### src/rtl/dmem_port_arbiter_if.sv
// One requester port of the data-RAM arbiter: request handshake, payload and the
// one-cycle-later response.
interface dmem_port_arbiter_if #(
    parameter int unsigned ADDR_WIDTH = 6,
    parameter int unsigned DATA_WIDTH = 32
);
    logic                  valid;
    logic                  ready;
    logic                  we;
    logic [1:0]            size;
    logic                  isUnsigned;
    logic [ADDR_WIDTH-1:0] addr;
    logic [DATA_WIDTH-1:0] wdata;
    logic                  rvalid;
    logic [DATA_WIDTH-1:0] rdata;
    logic                  err;

    modport master (
        output valid, we, size, isUnsigned, addr, wdata,
        input  ready, rvalid, rdata, err
    );

    modport slave (
        input  valid, we, size, isUnsigned, addr, wdata,
        output ready, rvalid, rdata, err
    );
endinterface

### src/rtl/dmem_port_arbiter.sv
// Round-robin arbiter sharing one byte-write data RAM between two requesters, with
// lane-enable generation, store-data replication and load extraction/extension.
module dmem_port_arbiter #(
    parameter int unsigned ADDR_WIDTH = 6,
    parameter int unsigned NUM_COL    = 4,
    parameter int unsigned COL_WIDTH  = 8,
    parameter int unsigned DATA_WIDTH = NUM_COL * COL_WIDTH
) (
    input  logic                  clk,
    input  logic                  reset,
    dmem_port_arbiter_if.slave    m0,
    dmem_port_arbiter_if.slave    m1,
    output logic                  ram_en,
    output logic [NUM_COL-1:0]    ram_we,
    output logic [ADDR_WIDTH-1:0] ram_addr,
    output logic [DATA_WIDTH-1:0] ram_din,
    input  logic [DATA_WIDTH-1:0] ram_dout
);

    localparam int unsigned OFF_W    = $clog2(NUM_COL);
    localparam int unsigned SH_W     = $clog2(DATA_WIDTH);
    localparam int unsigned HALF_REP = NUM_COL / 2;
    localparam int unsigned HALF_W   = 2 * COL_WIDTH;

    localparam logic [1:0] SZ_BYTE = 2'b00;
    localparam logic [1:0] SZ_HALF = 2'b01;
    localparam logic [1:0] SZ_WORD = 2'b10;

    logic                  rrPtr;
    logic                  respValid;
    logic                  respOwner;
    logic                  respErr;
    logic [DATA_WIDTH-1:0] respData;

    logic                  grant0;
    logic                  grant1;
    logic                  granted;
    logic                  access;
    logic                  reqErr;

    logic                  selWe;
    logic [1:0]            selSize;
    logic                  selUns;
    logic [ADDR_WIDTH-1:0] selAddr;
    logic [DATA_WIDTH-1:0] selWdata;
    logic [OFF_W-1:0]      off;

    logic [NUM_COL-1:0]    laneBase;
    logic [DATA_WIDTH-1:0] repData;
    logic [SH_W-1:0]       shAmt;
    logic [DATA_WIDTH-1:0] shifted;
    logic [DATA_WIDTH-1:0] loadData;

    // Lone requester always wins; on contention rrPtr names the preferred side.
    assign grant0  = m0.valid & (~m1.valid | ~rrPtr);
    assign grant1  = m1.valid & (~m0.valid | rrPtr);
    assign granted = grant0 | grant1;

    always_comb begin
        selWe    = m0.we;
        selSize  = m0.size;
        selUns   = m0.isUnsigned;
        selAddr  = m0.addr;
        selWdata = m0.wdata;
        if (grant1) begin
            selWe    = m1.we;
            selSize  = m1.size;
            selUns   = m1.isUnsigned;
            selAddr  = m1.addr;
            selWdata = m1.wdata;
        end
    end

    assign off = selAddr[OFF_W-1:0];

    always_comb begin
        reqErr   = 1'b0;
        laneBase = '0;
        repData  = selWdata;
        unique case (selSize)
            SZ_BYTE: begin
                laneBase = NUM_COL'(1);
                repData  = {NUM_COL{selWdata[COL_WIDTH-1:0]}};
            end
            SZ_HALF: begin
                reqErr   = off[0];
                laneBase = NUM_COL'(3);
                repData  = {HALF_REP{selWdata[HALF_W-1:0]}};
            end
            SZ_WORD: begin
                reqErr   = |off;
                laneBase = '1;
            end
            default: reqErr = 1'b1;
        endcase
    end

    assign access   = granted & ~reqErr;
    assign ram_en   = access;
    assign ram_we   = (access & selWe) ? (laneBase << off) : '0;
    assign ram_addr = granted ? {selAddr[ADDR_WIDTH-1:OFF_W], {OFF_W{1'b0}}} : '0;
    assign ram_din  = (access & selWe) ? repData : '0;

    // Bring the addressed lane(s) down to bit 0, then extend to full width.
    assign shAmt   = SH_W'(off) * SH_W'(COL_WIDTH);
    assign shifted = ram_dout >> shAmt;

    always_comb begin
        loadData = ram_dout;
        if (selSize == SZ_BYTE) begin
            loadData = {{(DATA_WIDTH-COL_WIDTH){~selUns & shifted[COL_WIDTH-1]}},
                        shifted[COL_WIDTH-1:0]};
        end else if (selSize == SZ_HALF) begin
            loadData = {{(DATA_WIDTH-HALF_W){~selUns & shifted[HALF_W-1]}},
                        shifted[HALF_W-1:0]};
        end
    end

    always_ff @(posedge clk or negedge reset) begin
        if (!reset) begin
            rrPtr     <= 1'b0;
            respValid <= 1'b0;
            respOwner <= 1'b0;
            respErr   <= 1'b0;
            respData  <= '0;
        end else begin
            if (granted) begin
                rrPtr <= ~grant1;
            end
            respValid <= granted;
            respOwner <= grant1;
            respErr   <= granted & reqErr;
            respData  <= (access & ~selWe) ? loadData : '0;
        end
    end

    assign m0.ready  = grant0;
    assign m1.ready  = grant1;
    assign m0.rvalid = respValid & ~respOwner;
    assign m1.rvalid = respValid & respOwner;
    assign m0.err    = respValid & ~respOwner & respErr;
    assign m1.err    = respValid & respOwner & respErr;
    assign m0.rdata  = (respValid & ~respOwner) ? respData : '0;
    assign m1.rdata  = (respValid & respOwner) ? respData : '0;

endmodule
### src/flat_wrapper.sv
// flat-port wrapper written by rule: the top's interface ports become plain ports
module dmem_port_arbiter_flat 
#(
    parameter int unsigned ADDR_WIDTH = 6,
    parameter int unsigned NUM_COL    = 4,
    parameter int unsigned COL_WIDTH  = 8,
    parameter int unsigned DATA_WIDTH = NUM_COL * COL_WIDTH
)
  (clk, reset, ram_en, ram_we, ram_addr, ram_din, ram_dout, m0_valid, m0_we, m0_size, m0_isUnsigned, m0_addr, m0_wdata, m0_ready, m0_rvalid, m0_rdata, m0_err, m1_valid, m1_we, m1_size, m1_isUnsigned, m1_addr, m1_wdata, m1_ready, m1_rvalid, m1_rdata, m1_err);
  dmem_port_arbiter_if #(.ADDR_WIDTH(ADDR_WIDTH), .DATA_WIDTH(DATA_WIDTH)) m0_i ();
  dmem_port_arbiter_if #(.ADDR_WIDTH(ADDR_WIDTH), .DATA_WIDTH(DATA_WIDTH)) m1_i ();
  input  logic clk;
  input  logic reset;
  output logic ram_en;
  output logic [NUM_COL-1:0] ram_we;
  output logic [ADDR_WIDTH-1:0] ram_addr;
  output logic [DATA_WIDTH-1:0] ram_din;
  input  logic [DATA_WIDTH-1:0] ram_dout;
  input wire logic [$bits(m0_i.valid)-1:0] m0_valid;
  input wire logic [$bits(m0_i.we)-1:0] m0_we;
  input wire logic [$bits(m0_i.size)-1:0] m0_size;
  input wire logic [$bits(m0_i.isUnsigned)-1:0] m0_isUnsigned;
  input wire logic [$bits(m0_i.addr)-1:0] m0_addr;
  input wire logic [$bits(m0_i.wdata)-1:0] m0_wdata;
  output wire logic [$bits(m0_i.ready)-1:0] m0_ready;
  output wire logic [$bits(m0_i.rvalid)-1:0] m0_rvalid;
  output wire logic [$bits(m0_i.rdata)-1:0] m0_rdata;
  output wire logic [$bits(m0_i.err)-1:0] m0_err;
  input wire logic [$bits(m1_i.valid)-1:0] m1_valid;
  input wire logic [$bits(m1_i.we)-1:0] m1_we;
  input wire logic [$bits(m1_i.size)-1:0] m1_size;
  input wire logic [$bits(m1_i.isUnsigned)-1:0] m1_isUnsigned;
  input wire logic [$bits(m1_i.addr)-1:0] m1_addr;
  input wire logic [$bits(m1_i.wdata)-1:0] m1_wdata;
  output wire logic [$bits(m1_i.ready)-1:0] m1_ready;
  output wire logic [$bits(m1_i.rvalid)-1:0] m1_rvalid;
  output wire logic [$bits(m1_i.rdata)-1:0] m1_rdata;
  output wire logic [$bits(m1_i.err)-1:0] m1_err;
  assign m0_i.valid = m0_valid;
  assign m0_i.we = m0_we;
  assign m0_i.size = m0_size;
  assign m0_i.isUnsigned = m0_isUnsigned;
  assign m0_i.addr = m0_addr;
  assign m0_i.wdata = m0_wdata;
  assign m0_ready = m0_i.ready;
  assign m0_rvalid = m0_i.rvalid;
  assign m0_rdata = m0_i.rdata;
  assign m0_err = m0_i.err;
  assign m1_i.valid = m1_valid;
  assign m1_i.we = m1_we;
  assign m1_i.size = m1_size;
  assign m1_i.isUnsigned = m1_isUnsigned;
  assign m1_i.addr = m1_addr;
  assign m1_i.wdata = m1_wdata;
  assign m1_ready = m1_i.ready;
  assign m1_rvalid = m1_i.rvalid;
  assign m1_rdata = m1_i.rdata;
  assign m1_err = m1_i.err;
  dmem_port_arbiter #(.ADDR_WIDTH(ADDR_WIDTH), .NUM_COL(NUM_COL), .COL_WIDTH(COL_WIDTH), .DATA_WIDTH(DATA_WIDTH)) u_core (.clk(clk), .reset(reset), .m0(m0_i), .m1(m1_i), .ram_en(ram_en), .ram_we(ram_we), .ram_addr(ram_addr), .ram_din(ram_din), .ram_dout(ram_dout));
endmodule
### config.mk
export PLATFORM = asap7
export DESIGN_NAME = dmem_port_arbiter_flat
export DESIGN_NICKNAME = d
export VERILOG_FILES = /design/src/rtl/dmem_port_arbiter_if.sv /design/src/rtl/dmem_port_arbiter.sv /design/src/flat_wrapper.sv
export SDC_FILE = /design/constraint.sdc
export NUM_CORES = 1
export LEC_CHECK = 0
export ABC_CLOCK_PERIOD_IN_PS = 430
export BUFFER_PORTS_ARGS = -buffer_cell BUFx4_ASAP7_75t_R
export CORE_MARGIN = 2
export CORE_UTILIZATION = 43
export CORNER = TC
export CTS_CLUSTER_DIAMETER = 40
export DETAILED_ROUTE_END_ITERATION = 8
export GPL_ROUTABILITY_DRIVEN = 0
export HOLD_SLACK_MARGIN = 12.0
export PLACE_DENSITY = 0.8
export SLEW_MARGIN = 10
export SYNTH_ARGS = -nofsm -noshare
export SYNTH_HDL_FRONTEND = slang
export SYNTH_SLANG_ARGS = --single-unit
export TNS_END_PERCENT = 5
### constraint.sdc
# times in ps, capacitances in fF
create_clock -name clk -period 430 [get_ports clk]
set_clock_uncertainty 20 [all_clocks]
set_input_delay 86 -clock clk [delete_from_list [all_inputs] [get_ports clk]]
set_output_delay 86 -clock clk [all_outputs]
set_load 3 [all_outputs]
==> impl_metrics.tcl, run 1 <==
set metrics [dict create \
    clock-sinks 36 \
    clockBufferDepth 2 \
    critical_path_arrival_ps 393 \
    hold_ws_ps 22.6 \
    r2r_cells 9 \
    grt_max_degree 37 \
    leakagePower_nw 87.2 \
    crit_chain "BUFx3, NAND2x2, AND3x4, OA211x2, OA21x2, NOR3x2, OA211x2, BUFx4" \
    r2r_slack_ps 27 \
    fin_setup_tns_ps -2230 \
    crit_slowest_cell "DFFASRHQNx1" \
    layout_min_cycle_time_ps 499 \
    die_area_sq_um 231 \
    antennaDiodeCount 0 \
    clockRootBuffer "BUFx4" \
    yosysSeqAreaShare_pct 25.2 \
    rsz0062_at_grt "yes" \
    power_switching_uw 152 \
    peakVddDrop_v 0.00323 \
    drc 0 \
    synthCells 465 \
    rr_startpoint "u_core.rrPtr$_DFFE_PN0P_" \
    r2r-end "u_core.respData[13]$_DFF_PN0_" \
    power_frac_comb_pct 63.9 \
    finalWirelength_um 2090 \
    track_usage_pct 10.5 \
    swShare_pct 41.0 \
    ios 233 \
    layout_commonest_cell "BUFx4" \
    final_core_util_pct 72.0 \
    crit_start "u_core.rrPtr$_DFFE_PN0P_" \
    crit_buf_inv 2 \
    portBuffers 230 \
    min_period_over_period_pct 116 \
    ys_ff_latch 36 \
    grt-ovfl-total 0 \
    mostFrequentLayoutCells "208 x BUFx4, 78 x NOR2x1, 49 x BUFx3, 46 x AO21x1, 39 x OA211x2" \
    grt_pass1_wl_um 3090 \
    final_nets 878 \
    violations "setup timing" \
    critPathKind "register to output pin" \
    tightest_slew_ps 143 \
    path_clk_slew_ps 22 \
    dr_total_vias 5821 \
    dp_slack_ps -36.1 \
    nFillCells 670 \
    syn_to_final_growth_pct 60.0 \
    grt_pass1_vias 5563 \
    rows 40 \
    finalSetupViolations 37 \
    async_reset_ff_share_pct 100 \
    syn_area_sq_um 54.1 \
    min_path_type "input pin to async pin" \
    drt_iter0_drc 120 \
    status "finished with violations" \
    avgSynthCellArea_sq_um 0.116 \
    die_w_um 15.2 \
    crit_fanout 14 \
    p_per_area_mw_per_mm2 4280 \
    start_util_pct 45.0 \
    max_stage_delay_ps 71 \
    cp.required_ps 324 \
    cts_max_level 2 \
    setup_ws_ps -69.5 \
    path_delay_family "compound AO/OA/AOI/OAI gates" \
    report.final.hold_viol_count 0 \
    postRouteAntennaNets 0 \
    cts_tree "done" \
    dp_hpwl_um 1760 \
    hold_buffers 0 \
    internal-power_uw 218 \
    maxSlewViolCount 0 \
    clockPowerShare_pct 15.6 \
    synth-main-ff-cell "DFFASRHQNx1" \
    cp-end-kind "output pin" \
    avgRoutedWirePerCell_um 2.49 \
    first_pass_iters 3 \
    drive_gt1_share_pct 57.2 \
    core_sq_um 120 \
    dieHeight_um 15.2 \
    via_per_inst 6.94 \
    cpMostUsedCell "OA211x2" \
    startpoint_type "register" \
    synth.distinct_cells 32 \
    power_frac_seq_pct 20.4 \
    maxCapViolations 0 \
    fmax_mhz 2000 \
    slew_headroom_pct 55.3 \
    yosysWarnings 1 \
    clk_latency_ps 56 \
    cts_made_buffers 5 \
]
[metal layers]
layer | global-route usage [%] | vias up | wire, um
M1 | - | 2200 | -
M2 | 18.2 | 2996 | 605
M3 | 21.8 | 511 | 981
M4 | 8.11 | 112 | 374
M5 | 3.58 | 2 | 126
M6 | 0 | 0 | 0
M7 | 0 | - | 0
[cell families (layout without fill, tap and decap cells)]
group           count (synthesis)  count (layout)  share of synthesized area, %
other cells                     2              38                         0.162
buf+inv                        59             316                          7.47
flops                          36              36                          25.2
compound gates                164             164                          33.2
simple gates                  204             205                          33.9
[flip-flops by register name, summed over array words and instances, names as in the netlist]
name	count
u_core.respValid	1
u_core.respData	32
u_core.respOwner	1
u_core.rrPtr	1
u_core.respErr	1
[how the worst max path moves through the flow]
stage | to | slack, ps | depth (start not counted)
final | ram_din[23] | -69 | 8
after global routing | ram_din[25] | -80 | 8
after CTS | ram_we[1] | -66 | 8
after detailed placement | ram_we[1] | -36 | 8
after global placement | ram_we[1] | -32 | 8
after floorplan | ram_din[24] | -0.7 | 9
[synth_stat cells, types with 5 or more instances]
cell type | instances | area [sq um]
BUFx2 | 35 | 2.55
AO32x1 | 6 | 0.700
OA21x2 | 30 | 3.06
AO222x2 | 7 | 1.22
AOI21x1 | 16 | 1.87
AO21x2 | 11 | 1.12
OR4x1 | 5 | 0.510
AND2x2 | 24 | 2.10
NOR2x1 | 79 | 6.91
OR3x1 | 9 | 0.787
AND3x1 | 36 | 3.15
DFFASRHQNx1 | 36 | 13.6
NAND2x1 | 25 | 2.19
AND4x1 | 7 | 0.714
AO21x1 | 46 | 4.02
OR2x2 | 15 | 1.31
INVx1 | 19 | 0.831
OA211x2 | 39 | 4.55
[through the flow]
stage | cell area, sq um | instances | total power [mW]
3_5_place_dp | 83.8 | 827 | 0.303
3_3_place_gp | 83.8 | 827 | 0.301
5_1_grt | 86.5 | 839 | 0.382
6_report | 86.5 | 839 | 0.370
4_1_cts | 86.2 | 839 | 0.368
2_1_floorplan | 56.1 | 501 | 0.216
[power by group through the flow]
stage	registers, mW	clock network (mW)	logic [mW]
after CTS	0.0755	0.0584	0.234
final	0.0755	0.0579	0.237
after detailed placement	0.0777	0	0.225
after floorplan	0.0772	0	0.139
after global placement	0.0775	0	0.223
after global routing	0.0760	0.0610	0.245
[repair_timing]
| action | in CTS | in global routing |
|---|---|---|
| gates cloned | 2 | 0 |
| endpoints found under the setup margin | 37 | 37 |
| gates resized for setup | 44 | 16 |
| setup buffers | 2 | 0 |
| pin swaps | 13 | 2 |
[final cells by class]
| class | count | area, sq um | share of cell area (%) |
|---|---|---|---|
| multi-input cells | 369 | 37.1 | 42.8 |
| clock buffers | 5 | 0.510 | 0.590 |
| repair buffers | 288 | 30.2 | 34.9 |
| inverters | 20 | 0.904 | 1.04 |
| flip-flops and latches | 36 | 13.6 | 15.8 |
| clock inverters | 3 | 0.219 | 0.253 |
| well taps | 80 | 2.33 | 2.70 |
| tie cells | 38 | 1.66 | 1.92 |
(Power assumes the default switching activity.)
==> inputs of run 2 (changes only) <==
--- a/config.mk
+++ b/config.mk
@@ -15,6 +15,7 @@
 export GPL_ROUTABILITY_DRIVEN = 0
 export HOLD_SLACK_MARGIN = 12.0
 export PLACE_DENSITY = 0.8
+export RECOVER_POWER = 25
 export SLEW_MARGIN = 10
 export SYNTH_ARGS = -nofsm -noshare
 export SYNTH_HDL_FRONTEND = slang
==> run 2 against run 1 <==
  * The run still ends with setup timing unresolved
  * Clock power about the same
  * Fmax unchanged
  * Final area about the same
  * Non-clock buffer count unchanged
  * Sequential power about the same
  * Power about the same
  * Critical path depth unchanged
  * Count of clock-buffer cells in the layout unchanged
==> impl_metrics.tcl, run 2 (synthesis gave the netlist of run 1 again) <==
set metrics [dict create \
    r2r_cells 9 \
    rows 40 \
    path_clk_slew_ps 22 \
    setup_ws_ps -69.5 \
    portBuffers 230 \
    layout_min_cycle_time_ps 499 \
    die_w_um 15.2 \
    min_path_type "input pin to async pin" \
    grt_pass1_vias 5563 \
    dp_hpwl_um 1760 \
    grt_pass1_wl_um 3090 \
    largest_register_ffs 32 \
    postRouteAntennaNets 0 \
    mostFrequentLayoutCells "207 x BUFx4, 78 x NOR2x1, 49 x BUFx3, 46 x AO21x1, 39 x OA211x2" \
    clk_latency_ps 56 \
    final_nets 878 \
    final_core_util_pct 72.0 \
    r2r-end "u_core.respData[13]$_DFF_PN0_" \
    antennaDiodeCount 0 \
    r2r_slack_ps 27 \
    syn_to_final_growth_pct 60.0 \
    p_per_area_mw_per_mm2 4280 \
    report.final.hold_viol_count 0 \
    totalPowerFinal_uw 370 \
    critical_path_arrival_ps 393 \
    crit_fanout 14 \
    cp-end-kind "output pin" \
    cp.required_ps 324 \
    rr_startpoint "u_core.rrPtr$_DFFE_PN0P_" \
    drt_iter0_drc 120 \
    ios 233 \
    dr_total_vias 5821 \
    first_pass_iters 3 \
    min_period_over_period_pct 116 \
    violations "setup timing" \
    track_usage_pct 10.5 \
    start_util_pct 45.0 \
    maxCapViolations 0 \
    critPathKind "register to output pin" \
    grt_max_degree 37 \
    peakVddDrop_v 0.00322 \
    top_register "u_core.respData" \
    place_area_sq_um 83.8 \
    clockRootBuffer "BUFx4" \
    drive_gt1_share_pct 57.2 \
    grt-ovfl-total 0 \
    cts_max_level 2 \
    slew_headroom_pct 53.2 \
    rsz0062_at_grt "yes" \
    layout_commonest_cell "BUFx4" \
    tightest_slew_ps 150 \
    fin_setup_tns_ps -2230 \
    core_sq_um 120 \
    avgRoutedWirePerCell_um 2.49 \
    startpoint_type "register" \
    maxSlewViolCount 0 \
    leakagePower_nw 87.1 \
    fmax_mhz 2000 \
    cts_tree "done" \
    via_per_inst 6.94 \
    status "finished with violations" \
    dieHeight_um 15.2 \
    clockBufferDepth 2 \
    stdcell_area_sq_um 86.5 \
    finalSetupViolations 37 \
    die_area_sq_um 231 \
    clock-sinks 36 \
    dp_slack_ps -36.1 \
    hold_buffers 0 \
    drc 0 \
    cts_made_buffers 5 \
    finalWirelength_um 2090 \
]
run 2: cell count changes in the layout (fill, tap and decap cells not counted):
cell / previous run / this run
BUFx2: 0 / 1
BUFx4: 208 / 207
run 2: area by class of cell:
class | instances | area (sq um)
clock buffers | 5 | 0.510
clock inverters | 3 | 0.219
fillers | 671 | 33.6
inverters | 20 | 0.904
multi-input cells | 369 | 37.1
flip-flops and latches | 36 | 13.6
well taps | 80 | 2.33
tie cells | 38 | 1.66
repair buffers | 288 | 30.2
run 2: report_power, final:
group / internal (mW) / switching, mW / leakage (nW) / total [mW]
sequential: 0.0700 / 0.00558 / 5.35 / 0.0755
combinational: 0.124 / 0.112 / 81.0 / 0.237
clock: 0.0239 / 0.0341 / 0.827 / 0.0579
run 2: how the worst max path moves through the flow:
stage / start / end
6_report: u_core.rrPtr$_DFFE_PN0P_ / ram_din[23]
5_1_grt: u_core.rrPtr$_DFFE_PN0P_ / ram_din[25]
4_1_cts: u_core.rrPtr$_DFFE_PN0P_ / ram_we[1]
3_5_place_dp: m0_valid / ram_we[1]
3_3_place_gp: m0_valid / ram_we[1]
2_1_floorplan: m0_valid / ram_din[24]
run 2: what timing repair did:
action,CTS,global route
cloned,2,0
hold endpoints to repair,0,0
pin swaps,13,2
setup buffers,2,0
gates resized for setup,44,16
setup endpoints to repair,37,37
run 2: routing by layer:
layer | routed length, um | GRT usage (%)
M3 | 981 | 21.8
M4 | 374 | 8.11
M2 | 605 | 18.2
M7 | 0 | 0
M5 | 126 | 3.58
M6 | 0 | 0
run 2: worst max-delay path, stage by stage, from the launching register on:
cell	delay, ps
DFFASRHQNx1	71
BUFx3	28
NAND2x2	23
AND3x4	32
OA211x2	28
OA21x2	36
NOR3x2	33
OA211x2	50
BUFx4	29
run 2: stage by stage:
step	std cells	hold slack, ps
after floorplan	501	44.8
after global placement	827	85.4
after detailed placement	827	85.8
after CTS	839	22.3
after global routing	839	36.4
final	839	34.9
==> inputs of run 3 (changes only) <==
==> constraint.sdc (replaced) <==
# times in ps, capacitances in fF
create_clock -name clk -period 430 [get_ports clk]
set_clock_uncertainty 20 [all_clocks]
set_input_delay 43 -clock clk [delete_from_list [all_inputs] [get_ports clk]]
set_output_delay 43 -clock clk [all_outputs]
set_load 3 [all_outputs]
==> run 3 against run 2 <==
  * The flow still finishes with violations (setup timing)
  * Fmax rose by 12%
  * Count of clock-buffer cells in the layout rose by 2
  * Power rose by 0.92%
  * Via count fell by 1.6%
  * Final area fell by 0.47%
  * Die area did not move
  * First-iteration DRC count rose by 34%
  * Critical path depth did not move
  * Setup slack improved by 55 ps
  * Cell count fell by 0.24%
==> impl_metrics.tcl, run 3 (synthesis gave the netlist of run 1 again) <==
set metrics [dict create \
    crit_start "u_core.rrPtr$_DFFE_PN0P_" \
    track_usage_pct 10.1 \
    place_area_sq_um 79.8 \
    final_core_util_pct 71.7 \
    wl_m3_um 932 \
    p_per_area_mw_per_mm2 4340 \
    layout_min_cycle_time_ps 445 \
    drive_gt1_share_pct 56.9 \
    via_per_inst 6.84 \
    rsz0062_at_grt "yes" \
    clk_latency_ps 56 \
    min_period_over_period_pct 103 \
    dieHeight_um 15.2 \
    hold_start "ram_dout[17]" \
    rows 40 \
    leakagePower_nw 87.1 \
    clock-sinks 36 \
    start_util_pct 45.0 \
    fin_setup_tns_ps -263 \
    path_clk_slew_ps 22 \
    dp_hpwl_um 1680 \
    dp_slack_ps 2.40 \
    cp.required_ps 367 \
    tightest_slew_ps 153 \
    setup_ws_ps -14.7 \
    antennaDiodeCount 0 \
    portBuffers 230 \
    die_area_sq_um 231 \
    drc 0 \
    core_sq_um 120 \
    postRouteAntennaNets 0 \
    maxCapViolations 0 \
    crit_fanout 5 \
    stdcell_count 837 \
    grt_max_degree 37 \
    nFillCells 636 \
    cts_made_buffers 5 \
    slew_headroom_pct 52.1 \
    die_w_um 15.2 \
    avgRoutedWirePerCell_um 2.42 \
    cts_max_level 2 \
    syn_to_final_growth_pct 59.2 \
    wl_m2_um 579 \
    placedCellCount 789 \
    drt_iter0_drc 161 \
    cp-end-kind "output pin" \
    cts_tree "done" \
    dr_total_vias 5727 \
    startpoint_type "register" \
    clockRootBuffer "BUFx4" \
    status "finished with violations" \
    final_nets 876 \
    violations "setup timing" \
    largest_register_ffs 32 \
    first_pass_iters 4 \
    finalSetupViolations 33 \
    layout_commonest_cell "BUFx4" \
    top_register "u_core.respData" \
    grt_pass1_vias 5467 \
    grt-ovfl-total 0 \
    peakVddDrop_v 0.00219 \
    maxSlewViolCount 0 \
    critical_path_arrival_ps 382 \
    report.final.hold_viol_count 0 \
    min_path_type "input pin to register" \
    mostFrequentLayoutCells "200 x BUFx4, 79 x NOR2x1, 46 x AO21x1, 40 x BUFx6f, 39 x OA211x2" \
    fmax_mhz 2250 \
    clockBufferDepth 2 \
    rr_startpoint "u_core.rrPtr$_DFFE_PN0P_" \
    finalWirelength_um 2020 \
    stdcell_area_sq_um 86.1 \
    grt_pass1_wl_um 2990 \
    ios 233 \
    critPathKind "register to output pin" \
    route.m4.wl_um 389 \
]
==> run 3: final timing paths <==
kind	endpoint	slack (ps)	depth (start not counted)
worst min-delay path	u_core.respData[17]$_DFF_PN0_	15	3
worst min register to register	u_core.rrPtr$_DFFE_PN0P_	87	3
worst max register to register	u_core.respData[26]$_DFF_PN0_	41	7
min in group asynchronous	u_core.respData[4]$_DFF_PN0_	28	3
worst max-delay path	ram_we[3]	-15	8
max in group asynchronous	u_core.respData[23]$_DFF_PN0_	327	3
==> run 3: timing repair <==
| item | 4_1_cts | 5_1_grt |
|---|---|---|
| setup endpoints to repair | 36 | 36 |
| setup buffers | 6 | 3 |
| hold buffers | 20 | 7 |
| pin swaps | 16 | 22 |
| gates resized for setup | 83 | 8 |
| endpoints found under the hold margin | 54 | 7 |
| gates cloned | 2 | 2 |
==> run 3: report_power, final <==
group,leakage [nW],internal [mW],switching [mW]
clock network,1.05,0.0339,0.0326
registers,5.35,0.0700,0.00576
logic,80.7,0.122,0.109
total,87.1,0.226,0.148
==> run 3: layout make-up <==
cell class	instances	area (sq um)	share of cell area, %
Multi-Input combinational cell	368	36.6	42.5
Timing Repair Buffer	287	30.1	34.9
Sequential cell	36	13.6	15.8
Tap cell	80	2.33	2.71
Tie cell	38	1.66	1.93
Inverter	20	0.904	1.05
Clock buffer	7	0.787	0.914
Clock inverter	1	0.0729	0.0847
==> run 3: stage by stage <==
step / power (mW) / hold slack [ps]
global route: 0.387 / 12.8
detailed placement: 0.286 / 43.5
global placement: 0.285 / 42.4
floorplan: 0.214 / 1.84
CTS: 0.369 / 12.1
finish: 0.373 / 14.8
==> run 3: critical path, stage by stage, from the launching register on <==
cell	delay, ps
DFFASRHQNx1	78
AND2x4	32
OR4x1	37
OA211x2	39
OA21x2	32
OR3x1	39
BUFx6f	25
AOI21x1	18
BUFx6f	23
==> run 3: routing by layer <==
metal / track usage (%) / share of wire, % / up-vias
M7: 0.0745 / 0 / -
M6: 0.0263 / 0 / 0
M5: 3.18 / 6.0 / 0
M4: 8.59 / 19 / 113
M3: 20.1 / 46 / 512
M2: 17.9 / 29 / 2906
M1: - / - / 2196
